**src/rtl/sent_tx_frame_builder.sv**
```systemverilog
// SENT transmit frame sequencer: pops fast-channel words, packs them into data nibbles, appends CRC4
// and streams typed nibbles, carrying the short serial message one bit per frame in the status nibble.
module sent_tx_frame_builder #(
  parameter bit         PAUSE_EN = 1'b1,
  parameter logic [3:0] CRC_SEED = 4'b0101
) (
  input  logic        clk_rx,
  input  logic        reset_rx,
  input  logic        tx_enable,
  input  logic [2:0]  frame_format,
  input  logic [1:0]  status_in,
  input  logic        fifo_empty,
  output logic        fifo_rd_en,
  input  logic [11:0] fifo_rd_data,
  input  logic        ser_valid,
  input  logic [3:0]  ser_id,
  input  logic [7:0]  ser_data,
  output logic        nib_valid,
  input  logic        nib_ready,
  output logic [1:0]  nib_type,
  output logic [3:0]  nib_data,
  output logic        frame_done,
  output logic        ser_msg_done,
  output logic        fmt_err
);

  typedef enum logic [3:0] {
    S_IDLE, S_FETCH, S_WAITRD, S_CRC, S_SYNC, S_STATUS, S_DATA, S_CRCN, S_PAUSE
  } state_t;

  state_t      state;
  logic [2:0]  fmt;
  logic [1:0]  status_q;
  logic [11:0] w0;
  logic [11:0] w1;
  logic        second_word;
  logic [3:0]  crc;
  logic [2:0]  idx;
  logic [3:0]  ser_cnt;
  logic [15:0] ser_sh;
  logic        msg_active;

  logic        fmt_legal;
  logic        accept;
  logic        frame_end;
  logic [2:0]  last_idx;
  logic [3:0]  data_nib;
  logic [3:0]  crc_nib;
  logic [3:0]  status_nib;
  logic [3:0]  ser_crc;

  // Bit-serial CRC4 (x^4+x^3+x^2+1) over one nibble, MSB first.
  function automatic logic [3:0] crc_step(input logic [3:0] crc_in, input logic [3:0] nib);
    logic [3:0] c;
    logic       fb;
    c = crc_in;
    for (int i = 3; i >= 0; i--) begin
      fb = c[3] ^ nib[i];
      c  = {c[2:0], 1'b0} ^ (fb ? 4'hD : 4'h0);
    end
    return c;
  endfunction

  assign fmt_legal  = (frame_format == 3'd1) || (frame_format == 3'd2) || (frame_format == 3'd7);
  assign last_idx   = (fmt == 3'd2) ? 3'd2 : 3'd5;
  assign accept     = nib_valid && nib_ready;
  assign frame_end  = accept && (((state == S_CRCN) && !PAUSE_EN) || (state == S_PAUSE));
  assign ser_crc    = crc_step(crc_step(crc_step(crc_step(CRC_SEED, ser_id), ser_data[7:4]),
                                        ser_data[3:0]), 4'h0);
  assign status_nib = {msg_active && (ser_cnt == 4'd0), msg_active && ser_sh[15], status_q};
  // The index runs one past the last data nibble to feed the augmenting zero nibble.
  assign crc_nib    = (idx > last_idx) ? 4'h0 : data_nib;

  always_comb begin
    data_nib = 4'h0;
    case (idx)
      3'd0:    data_nib = w0[11:8];
      3'd1:    data_nib = w0[7:4];
      3'd2:    data_nib = w0[3:0];
      3'd3:    data_nib = (fmt == 3'd7) ? w1[11:8] : w1[3:0];
      3'd4:    data_nib = (fmt == 3'd7) ? w1[3:0]  : w1[7:4];
      3'd5:    data_nib = (fmt == 3'd7) ? w1[7:4]  : w1[11:8];
      default: data_nib = 4'h0;
    endcase
  end

  always_ff @(posedge clk_rx or posedge reset_rx) begin
    if (reset_rx) begin
      state        <= S_IDLE;
      fmt          <= 3'd0;
      status_q     <= 2'd0;
      w0           <= 12'h0;
      w1           <= 12'h0;
      second_word  <= 1'b0;
      crc          <= 4'h0;
      idx          <= 3'd0;
      ser_cnt      <= 4'd0;
      ser_sh       <= 16'h0;
      msg_active   <= 1'b0;
      fifo_rd_en   <= 1'b0;
      nib_valid    <= 1'b0;
      nib_type     <= 2'd0;
      nib_data     <= 4'h0;
      frame_done   <= 1'b0;
      ser_msg_done <= 1'b0;
      fmt_err      <= 1'b0;
    end else begin
      frame_done   <= 1'b0;
      ser_msg_done <= 1'b0;
      case (state)
        S_IDLE: begin
          if (tx_enable && !fifo_empty) begin
            if (fmt_legal) begin
              fmt         <= frame_format;
              status_q    <= status_in;
              crc         <= CRC_SEED;
              idx         <= 3'd0;
              second_word <= 1'b0;
              fifo_rd_en  <= 1'b1;
              state       <= S_FETCH;
              if (ser_cnt == 4'd0) begin
                msg_active <= ser_valid;
                ser_sh     <= ser_valid ? {ser_id, ser_data, ser_crc} : 16'h0;
              end
            end else begin
              fmt_err <= 1'b1;
            end
          end
        end
        // The pop strobe is decided a cycle ahead, so FETCH with fifo_rd_en high is the pop cycle.
        S_FETCH: begin
          if (fifo_rd_en) begin
            fifo_rd_en <= 1'b0;
            state      <= S_WAITRD;
          end else if (!fifo_empty) begin
            fifo_rd_en <= 1'b1;
          end
        end
        S_WAITRD: begin
          if (!second_word) begin
            w0 <= fifo_rd_data;
            if (fmt != 3'd2) begin
              second_word <= 1'b1;
              fifo_rd_en  <= !fifo_empty;
              state       <= S_FETCH;
            end else begin
              state <= S_CRC;
            end
          end else begin
            w1    <= fifo_rd_data;
            state <= S_CRC;
          end
        end
        S_CRC: begin
          crc <= crc_step(crc, crc_nib);
          if (idx == last_idx + 3'd1) begin
            idx       <= 3'd0;
            nib_valid <= 1'b1;
            nib_type  <= 2'd0;
            nib_data  <= 4'h0;
            state     <= S_SYNC;
          end else begin
            idx <= idx + 3'd1;
          end
        end
        S_SYNC: begin
          if (accept) begin
            nib_valid <= 1'b0;
            state     <= S_STATUS;
          end else if (!nib_valid) begin
            nib_valid <= 1'b1;
            nib_type  <= 2'd0;
            nib_data  <= 4'h0;
          end
        end
        S_STATUS: begin
          if (accept) begin
            nib_valid <= 1'b0;
            idx       <= 3'd0;
            state     <= S_DATA;
          end else if (!nib_valid) begin
            nib_valid <= 1'b1;
            nib_type  <= 2'd1;
            nib_data  <= status_nib;
          end
        end
        S_DATA: begin
          if (accept) begin
            nib_valid <= 1'b0;
            if (idx == last_idx) begin
              state <= S_CRCN;
            end else begin
              idx <= idx + 3'd1;
            end
          end else if (!nib_valid) begin
            nib_valid <= 1'b1;
            nib_type  <= 2'd1;
            nib_data  <= data_nib;
          end
        end
        S_CRCN: begin
          if (accept) begin
            nib_valid <= 1'b0;
            state     <= PAUSE_EN ? S_PAUSE : S_IDLE;
          end else if (!nib_valid) begin
            nib_valid <= 1'b1;
            nib_type  <= 2'd2;
            nib_data  <= crc;
          end
        end
        S_PAUSE: begin
          if (accept) begin
            nib_valid <= 1'b0;
            state     <= S_IDLE;
          end else if (!nib_valid) begin
            nib_valid <= 1'b1;
            nib_type  <= 2'd3;
            nib_data  <= 4'h0;
          end
        end
        default: state <= S_IDLE;
      endcase

      if (frame_end) begin
        frame_done <= 1'b1;
        ser_cnt    <= ser_cnt + 4'd1;
        if (msg_active) begin
          ser_sh <= {ser_sh[14:0], 1'b0};
          if (ser_cnt == 4'd15) begin
            ser_msg_done <= 1'b1;
            msg_active   <= 1'b0;
          end
        end
      end
    end
  end

endmodule

```
**config.mk**
```make
export PLATFORM = ihp-sg13g2
export DESIGN_NAME = sent_tx_frame_builder
export DESIGN_NICKNAME = d
export VERILOG_FILES = /design/src/rtl/sent_tx_frame_builder.sv
export SDC_FILE = /design/constraint.sdc
export NUM_CORES = 1
export LEC_CHECK = 0
export BUFFER_PORTS_ARGS = -buffer_cell sg13g2_buf_2
export CORE_ASPECT_RATIO = 0.5
export CORE_UTILIZATION = 46
export DETAILED_ROUTE_END_ITERATION = 10
export GPL_TIMING_DRIVEN = 1
export HOLD_SLACK_MARGIN = 0.08
export PLACE_DENSITY = 0.66
export SLEW_MARGIN = 0
export SYNTH_ARGS = -nofsm -noshare
export SYNTH_HDL_FRONTEND = slang
export SYNTH_SLANG_ARGS = --single-unit
```
**constraint.sdc**
```tcl
create_clock -name clk_rx -period 4.2 [get_ports clk_rx]
set_input_delay 0.42 -clock clk_rx [delete_from_list [all_inputs] [get_ports clk_rx]]
set_output_delay 0.42 -clock clk_rx [all_outputs]
set_load 0.03 [all_outputs]
```
==> impl_metrics.py, run 1 <==
metrics = {
    "sta": {
        "relSlewSlack": 0.807,
        "clock_skew_ns": 0.0107,
        "final-setup-viol-count": 0,
        "tightest_slew_ns": 0.484,
        "finalCritPeriodShare": 0.475,
        "hold_viol_final": 0,
        "fmax_mhz": 501,
        "fin_setup_tns_ns": 0,
        "rsz0062_at_grt": "no",
        "final.min_clock_period_ns": 1.99,
        "drv_slew": 0,
        "drv_fanout": 1,
        "holdWs_ns": 0.291,
        "finalWorstSetupSlack_ns": 2.21,
    },
    "setup_path": {
        "crit_fanout": 8,
        "cp_data_required_time_ns": 4.37,
        "crit_type": "register to register",
        "startpoint_type": "register",
        "endpoint_kind": "register",
        "critPathArrivalTime_ns": 2.16,
    },
    "grt": {
        "grt-ovfl-total": 0,
        "grt_first_pass_wirelength_mm": 22.2,
        "antenna_found_initial": 0,
        "grt_max_degree": 17,
        "grt_pass1_vias": 3517,
        "busiest_layer": "Metal2",
        "metal4_usage": 0,
        "grt_use_metal2": 0.177,
        "grt_usage": 0.0705,
        "grtUsagemetal3": 0.113,
    },
    "final_layout": {
        "fin_util": 0.558,
        "multi_input_area_um2": 3700,
        "antennaDiodeCount": 0,
        "nNetsFinal": 558,
        "nFillCells": 868,
        "drive_gt1_frac": 0.138,
        "seq_area_um2": 3580,
        "syn_to_final_growth_pct": 15.0,
    },
    "floorplan": {
        "taps": 0,
        "coreArea_um2": 15800,
        "die_w_um": 218,
        "die-area_um2": 27500,
        "die-height_um": 126,
        "fp-row-count": 23,
        "ios": 46,
        "start_util": 0.485,
    },
    "clock_network": {
        "cts_resized": 0,
        "cts_tree": "done",
        "cts.htree.levels": 4,
        "worstSkewPairLatency_ns": 0.30,
        "hold_buffers": 0,
        "clkTransAtPathRegs_ns": 0.03,
        "clock_path_buffers": 2,
        "numCtsBuffers": 17,
        "clock-root-buffer": "buf_8",
        "cts.sinks": 73,
        "cts_setup_buffers": 0,
    },
    "synthesis": {
        "synthesis.area_um2": 7670,
        "synthDistinctLibCells": 37,
        "yosysTopAreaCellShare": 0.466,
        "yosysSeqAreaShare": 0.466,
        "synth_top_cell_by_area": "dfrbpq_1",
        "yosysMostFrequentCell": "dfrbpq_1",
        "syn_nets": 487,
        "ys_ff_latch": 73,
        "synth_area_per_cell_um2": 17.0,
        "yosysWarnings": 1,
        "netlist_top_cells_count": "dfrbpq_1, a21oi_1, mux2_1",
        "syn_inst": 452,
        "synth_area_leaders": "dfrbpq_1, mux2_1, a21oi_1, nor2_1, xnor2_1",
        "synth-main-ff-cell": "dfrbpq_1",
    },
    "power_and_ir_drop": {
        "p_per_area_nw_per_um2": 360,
        "peakVddDrop_mv": 2.97,
        "report.power.total_mw": 3.17,
        "power_leakage_nw": 490,
    },
    "route": {
        "drc_errors": 0,
        "ant_nets": 0,
        "wirelength_mm": 13.7,
        "wl_per_cell_um": 25.9,
        "vias_per_cell": 6.38,
        "vias": 3366,
        "drt_iter0_drc": 233,
        "first_pass_iters": 4,
    },
    "run_status": {
        "violations": "max-fanout violations",
        "status": "finished, violations left",
    },
    "hold_path": {
        "hold_class": "register to register",
    },
    "place": {
        "hpwl_mm": 10.5,
        "dp_slack_ns": 2.27,
        "port_buffers": 45,
        "gp_congestion": 0.506,
    },
    "job": {
        "drv_cap": 0,
    },
}
## final cells by class
cell class                      count  share of cell area
Inverter                           10             0.00638
Timing Repair Buffer               85              0.0792
Clock buffer                       17              0.0850
Multi-Input combinational cell    336               0.420
Sequential cell                    73               0.405
Clock inverter                      7             0.00432
## per-stage QoR
stage | instance area (um^2) | instances
5_1_grt | 8820 | 528
3_3_place_gp | 8030 | 504
2_1_floorplan | 7670 | 452
6_report | 8820 | 528
4_1_cts | 8820 | 528
3_5_place_dp | 8030 | 504
## metal layers
layer / share of wire / wire, um / vias to the layer above
Metal5: 0.00044 / 6 / -
Metal4: 0.012 / 160 / 2
Metal3: 0.45 / 6220 / 38
Metal2: 0.53 / 7290 / 1538
Metal1: - / - / 1788
## flip-flops by register name, indices dropped and copies added, names as in the netlist, 2 cells and up
signal and count:
nib_data 4, nib_type 2, ser_cnt 4, crc 4
state 4, fmt 3, idx 3, ser_sh 16
w1 12, status_q 2, w0 12
## kinds of logic (layout without fill, tap and decap cells)
logic type	count (synthesis)	in the layout	share of synthesized area
DFF	73	73	0.466
xor gates and xnor gates	27	27	0.0511
buffers and inverters	43	119	0.0513
AOI/OAI and AO/OA	97	97	0.122
and+or+nand+nor	170	170	0.210
muxes	42	42	0.0996
## placed cells by master, fill, tap and decap left out, drive strengths merged, types with 5 or more instances in the layout
| cell type | instances |
|---|---|
| a21oi | 58 |
| a22oi | 8 |
| and2 | 10 |
| and3 | 17 |
| buf | 102 |
| dfrbpq | 73 |
| inv | 17 |
| mux2 | 42 |
| nand2 | 21 |
| nand2b | 10 |
| nand3 | 15 |
| nand4 | 11 |
| nor2 | 37 |
| nor2b | 18 |
| nor3 | 11 |
| o21ai | 24 |
| or2 | 5 |
| xnor2 | 15 |
| xor2 | 12 |
## worst paths after layout
kind / endpoint / depth (start not counted) / startpoint / slack, ns
worst max-delay path: crc[0]$_DFFE_PP0P_ / 10 / idx[0]$_DFFE_PP0P_ / 2.21
worst max register to register: crc[0]$_DFFE_PP0P_ / 10 / idx[0]$_DFFE_PP0P_ / 2.21
worst min register to register: fmt_err$_DFFE_PP0P_ / 1 / fmt_err$_DFFE_PP0P_ / 0.29
max in group asynchronous: w0[1]$_DFFE_PP0P_ / 5 / reset_rx / 3.10
min in group asynchronous: fifo_rd_en$_DFFE_PP0P_ / 2 / reset_rx / 0.39
worst min-delay path: fmt_err$_DFFE_PP0P_ / 1 / fmt_err$_DFFE_PP0P_ / 0.29
## worst max-delay path, stage by stage, from the launching register on
cell and delay [ns]:
dfrbpq_1 0.28, buf_1 0.20, buf_1 0.19, inv_2 0.12, and4_2 0.13, a21oi_2 0.07
nand4_1 0.17, a221oi_1 0.27, xor2_1 0.24, xnor2_1 0.11, o21ai_1 0.08
## where the power goes
part / internal, mW / total (mW) / switching [mW]
Combinational: 0.414 / 0.886 / 0.473
Clock: 0.574 / 0.818 / 0.243
Sequential: 1.33 / 1.47 / 0.138
(Power assumes the default switching activity.)
==> run 2, diff against run 1 <==
--- a/config.mk
+++ b/config.mk
@@ -11,7 +11,7 @@
 export DETAILED_ROUTE_END_ITERATION = 10
 export GPL_TIMING_DRIVEN = 1
 export HOLD_SLACK_MARGIN = 0.08
-export PLACE_DENSITY = 0.66
+export PLACE_DENSITY = 0.68
 export SLEW_MARGIN = 0
 export SYNTH_ARGS = -nofsm -noshare
 export SYNTH_HDL_FRONTEND = slang
==> constraint.sdc (replaced) <==
create_clock -name clk_rx -period 1.7 [get_ports clk_rx]
set_input_delay 0.17 -clock clk_rx [delete_from_list [all_inputs] [get_ports clk_rx]]
set_output_delay 0.17 -clock clk_rx [all_outputs]
set_load 0.03 [all_outputs]
==> run 2 against run 1 <==
Net effect:
- the flow still finishes with violations (max-fanout violations)
- clock skew fell by 0.0012 ns
- global-route usage grew 0.23 points
- sequential cell count unchanged
- critical endpoint is now ser_sh[1]$_DFF_PP0_
- largest power group unchanged
==> impl_metrics.py, run 2 (same netlist as run 1, synthesis figures left out) <==
metrics = {
    "setup_path": {
        "crit_path_frequent_cell": "a21oi_1",
        "slowest_delay_ns": 0.36,
        "endpoint_kind": "register",
        "rrSetupSlack_ns": 0.11,
        "crit_type": "input pin to register",
        "cp_data_required_time_ns": 1.86,
        "cp_cell_sequence": "dlygate4sd3_1, buf_2, xor2_1, mux2_1, nand2b_1, or4_1, nand2b_2, buf_1, nor3_1, a21oi_1, a21oi_1",
        "cp_slowest_cell": "dlygate4sd3_1",
        "regToRegEndpoint": "crc[0]$_DFFE_PP0P_",
        "setup.worst_path.start": "frame_format[2]",
        "reg2reg_depth": 8,
        "startpoint_type": "input pin",
        "crit_fanout": 5,
        "r2r_start": "idx[2]$_DFFE_PP0P_",
        "critPathArrivalTime_ns": 1.76,
    },
    "sta": {
        "hold_viol_final": 0,
        "holdWs_ns": 0.112,
        "final.min_clock_period_ns": 1.60,
        "fmax_mhz": 626,
        "drv_slew": 0,
        "final-setup-viol-count": 0,
        "relSlewSlack": 0.858,
        "tightest_slew_ns": 0.355,
        "drv_fanout": 1,
        "clock_skew_ns": 0.00956,
        "finalCritPeriodShare": 0.940,
    },
    "route": {
        "first_pass_iters": 4,
        "ant_nets": 0,
        "drc_errors": 0,
        "drt_iter0_drc": 200,
        "wirelength_mm": 14.2,
        "wl_per_cell_um": 25.0,
        "vias": 3550,
        "vias_per_cell": 6.23,
    },
    "final_layout": {
        "most-common-layout-cells": "dfrbpq_1, a21oi_1, buf_1, buf_2, mux2_1",
        "stdcell_count": 570,
        "regMostFlops": "ser_sh",
        "nFillCells": 833,
        "drive_gt1_frac": 0.147,
        "largestRegisters": "ser_sh (16), w0 (12), w1 (12)",
        "largest_register_ffs": 16,
        "antennaDiodeCount": 0,
        "syn_to_final_growth_pct": 21.6,
        "nNetsFinal": 600,
        "final_common_cell": "dfrbpq_1",
    },
    "grt": {
        "antenna_found_initial": 0,
        "grt-ovfl-total": 0,
        "grt_pass1_vias": 3635,
        "grt_first_pass_wirelength_mm": 23.1,
        "grt_usage": 0.0729,
        "grt_max_degree": 17,
    },
    "hold_path": {
        "hold_class": "input pin to register",
        "min_from": "frame_format[1]",
        "holdPathEnd": "fmt[1]$_DFFE_PP0P_",
        "hold_depth": 2,
    },
    "clock_network": {
        "clock-root-buffer": "buf_8",
        "worstSkewPairLatency_ns": 0.30,
        "clkTransAtPathRegs_ns": 0.03,
        "cts_tree": "done",
        "cts.htree.levels": 4,
        "clock_path_buffers": 2,
        "numCtsBuffers": 17,
        "cts.sinks": 73,
    },
    "place": {
        "port_buffers": 45,
        "hpwl_mm": 10.7,
        "gp_congestion": 0.501,
        "place_inst": 517,
    },
    "floorplan": {
        "coreArea_um2": 15800,
        "die-area_um2": 27500,
        "ios": 46,
        "start_util": 0.485,
        "fp-row-count": 23,
        "die_w_um": 218,
        "taps": 0,
        "die-height_um": 126,
    },
    "power_and_ir_drop": {
        "pwr-share-comb": 0.295,
        "switchingPower_mw": 2.14,
        "p_int_mw": 5.83,
        "power_leakage_nw": 472,
        "seq_power_share": 0.454,
        "p_clk_frac": 0.251,
        "p_sw_frac": 0.268,
        "peakVddDrop_mv": 8.58,
        "report.power.total_mw": 7.97,
        "p_per_area_nw_per_um2": 854,
    },
    "run_status": {
        "status": "finished, violations left",
        "violations": "max-fanout violations",
    },
    "job": {
        "drv_cap": 0,
    },
}
## run 2: cell types whose count changed in the layout (fill, tap and decap cells not counted), sizes merged
cell / before / now
dlygate4sd3: 0 / 16
buf: 102 / 128
## run 2: cell type report
cell class,instances,area (um^2),share of cell area
multi-input cells,336,3710,0.397
flip-flops and latches,73,3580,0.383
repair buffers,127,1200,0.129
clock buffers,17,749,0.0803
inverters,10,56.2,0.00603
clock inverters,7,38.1,0.00408
## run 2: layer usage
metal	GRT usage	vias to the layer above	wire [um]
Metal5	0	-	0
Metal3	0.118	65	6440
Metal1	-	1877	-
Metal4	0	0	348
Metal2	0.182	1608	7440
## run 2: repair_timing
item / 4_1_cts / 5_1_grt
endpoints found under the hold margin: 28 / 0
hold buffers: 16 / 0
setup endpoints to repair: 0 / 20
resized for setup: 0 / 3
setup buffers: 0 / 13
## run 2: how the worst max path moves through the flow
stage,endpoint,cells past startpoint
floorplan,crc[0]$_DFFE_PP0P_,1
global placement,crc[0]$_DFFE_PP0P_,9
detailed placement,crc[0]$_DFFE_PP0P_,9
CTS,ser_sh[10]$_DFF_PP0_,11
global route,ser_sh[1]$_DFF_PP0_,11
finish,ser_sh[1]$_DFF_PP0_,11
## run 2: critical path: cells and delay by family
| kind | cells | cell delay (ns) |
|---|---|---|
| buf+inv | 3 | 0.57 |
| compound gates | 2 | 0.15 |
| mux | 1 | 0.15 |
| xor+xnor | 1 | 0.10 |
| simple gates | 4 | 0.62 |
## run 2: per-stage QoR
stage | worst slack [ns] | area (um^2) | setup TNS, ns | utilization
after detailed placement | 0.0978 | 8160 | 0 | 0.516
after global routing | -0.0122 | 9330 | -0.0178 | 0.590
after CTS | 0.0322 | 9210 | 0 | 0.583
after global placement | 0.116 | 8160 | 0 | 0.516
after floorplan | 0.0510 | 7670 | 0 | -
final | 0.102 | 9330 | 0 | 0.590
## run 2: power by group through the flow
stage | logic [mW] | registers, mW | clock network (mW)
after floorplan | 1.75 | 3.58 | 0
after global placement | 2.18 | 3.63 | 0
after detailed placement | 2.23 | 3.64 | 0
after CTS | 2.27 | 3.63 | 2.03
after global routing | 2.60 | 3.69 | 2.10
final | 2.35 | 3.62 | 2.00
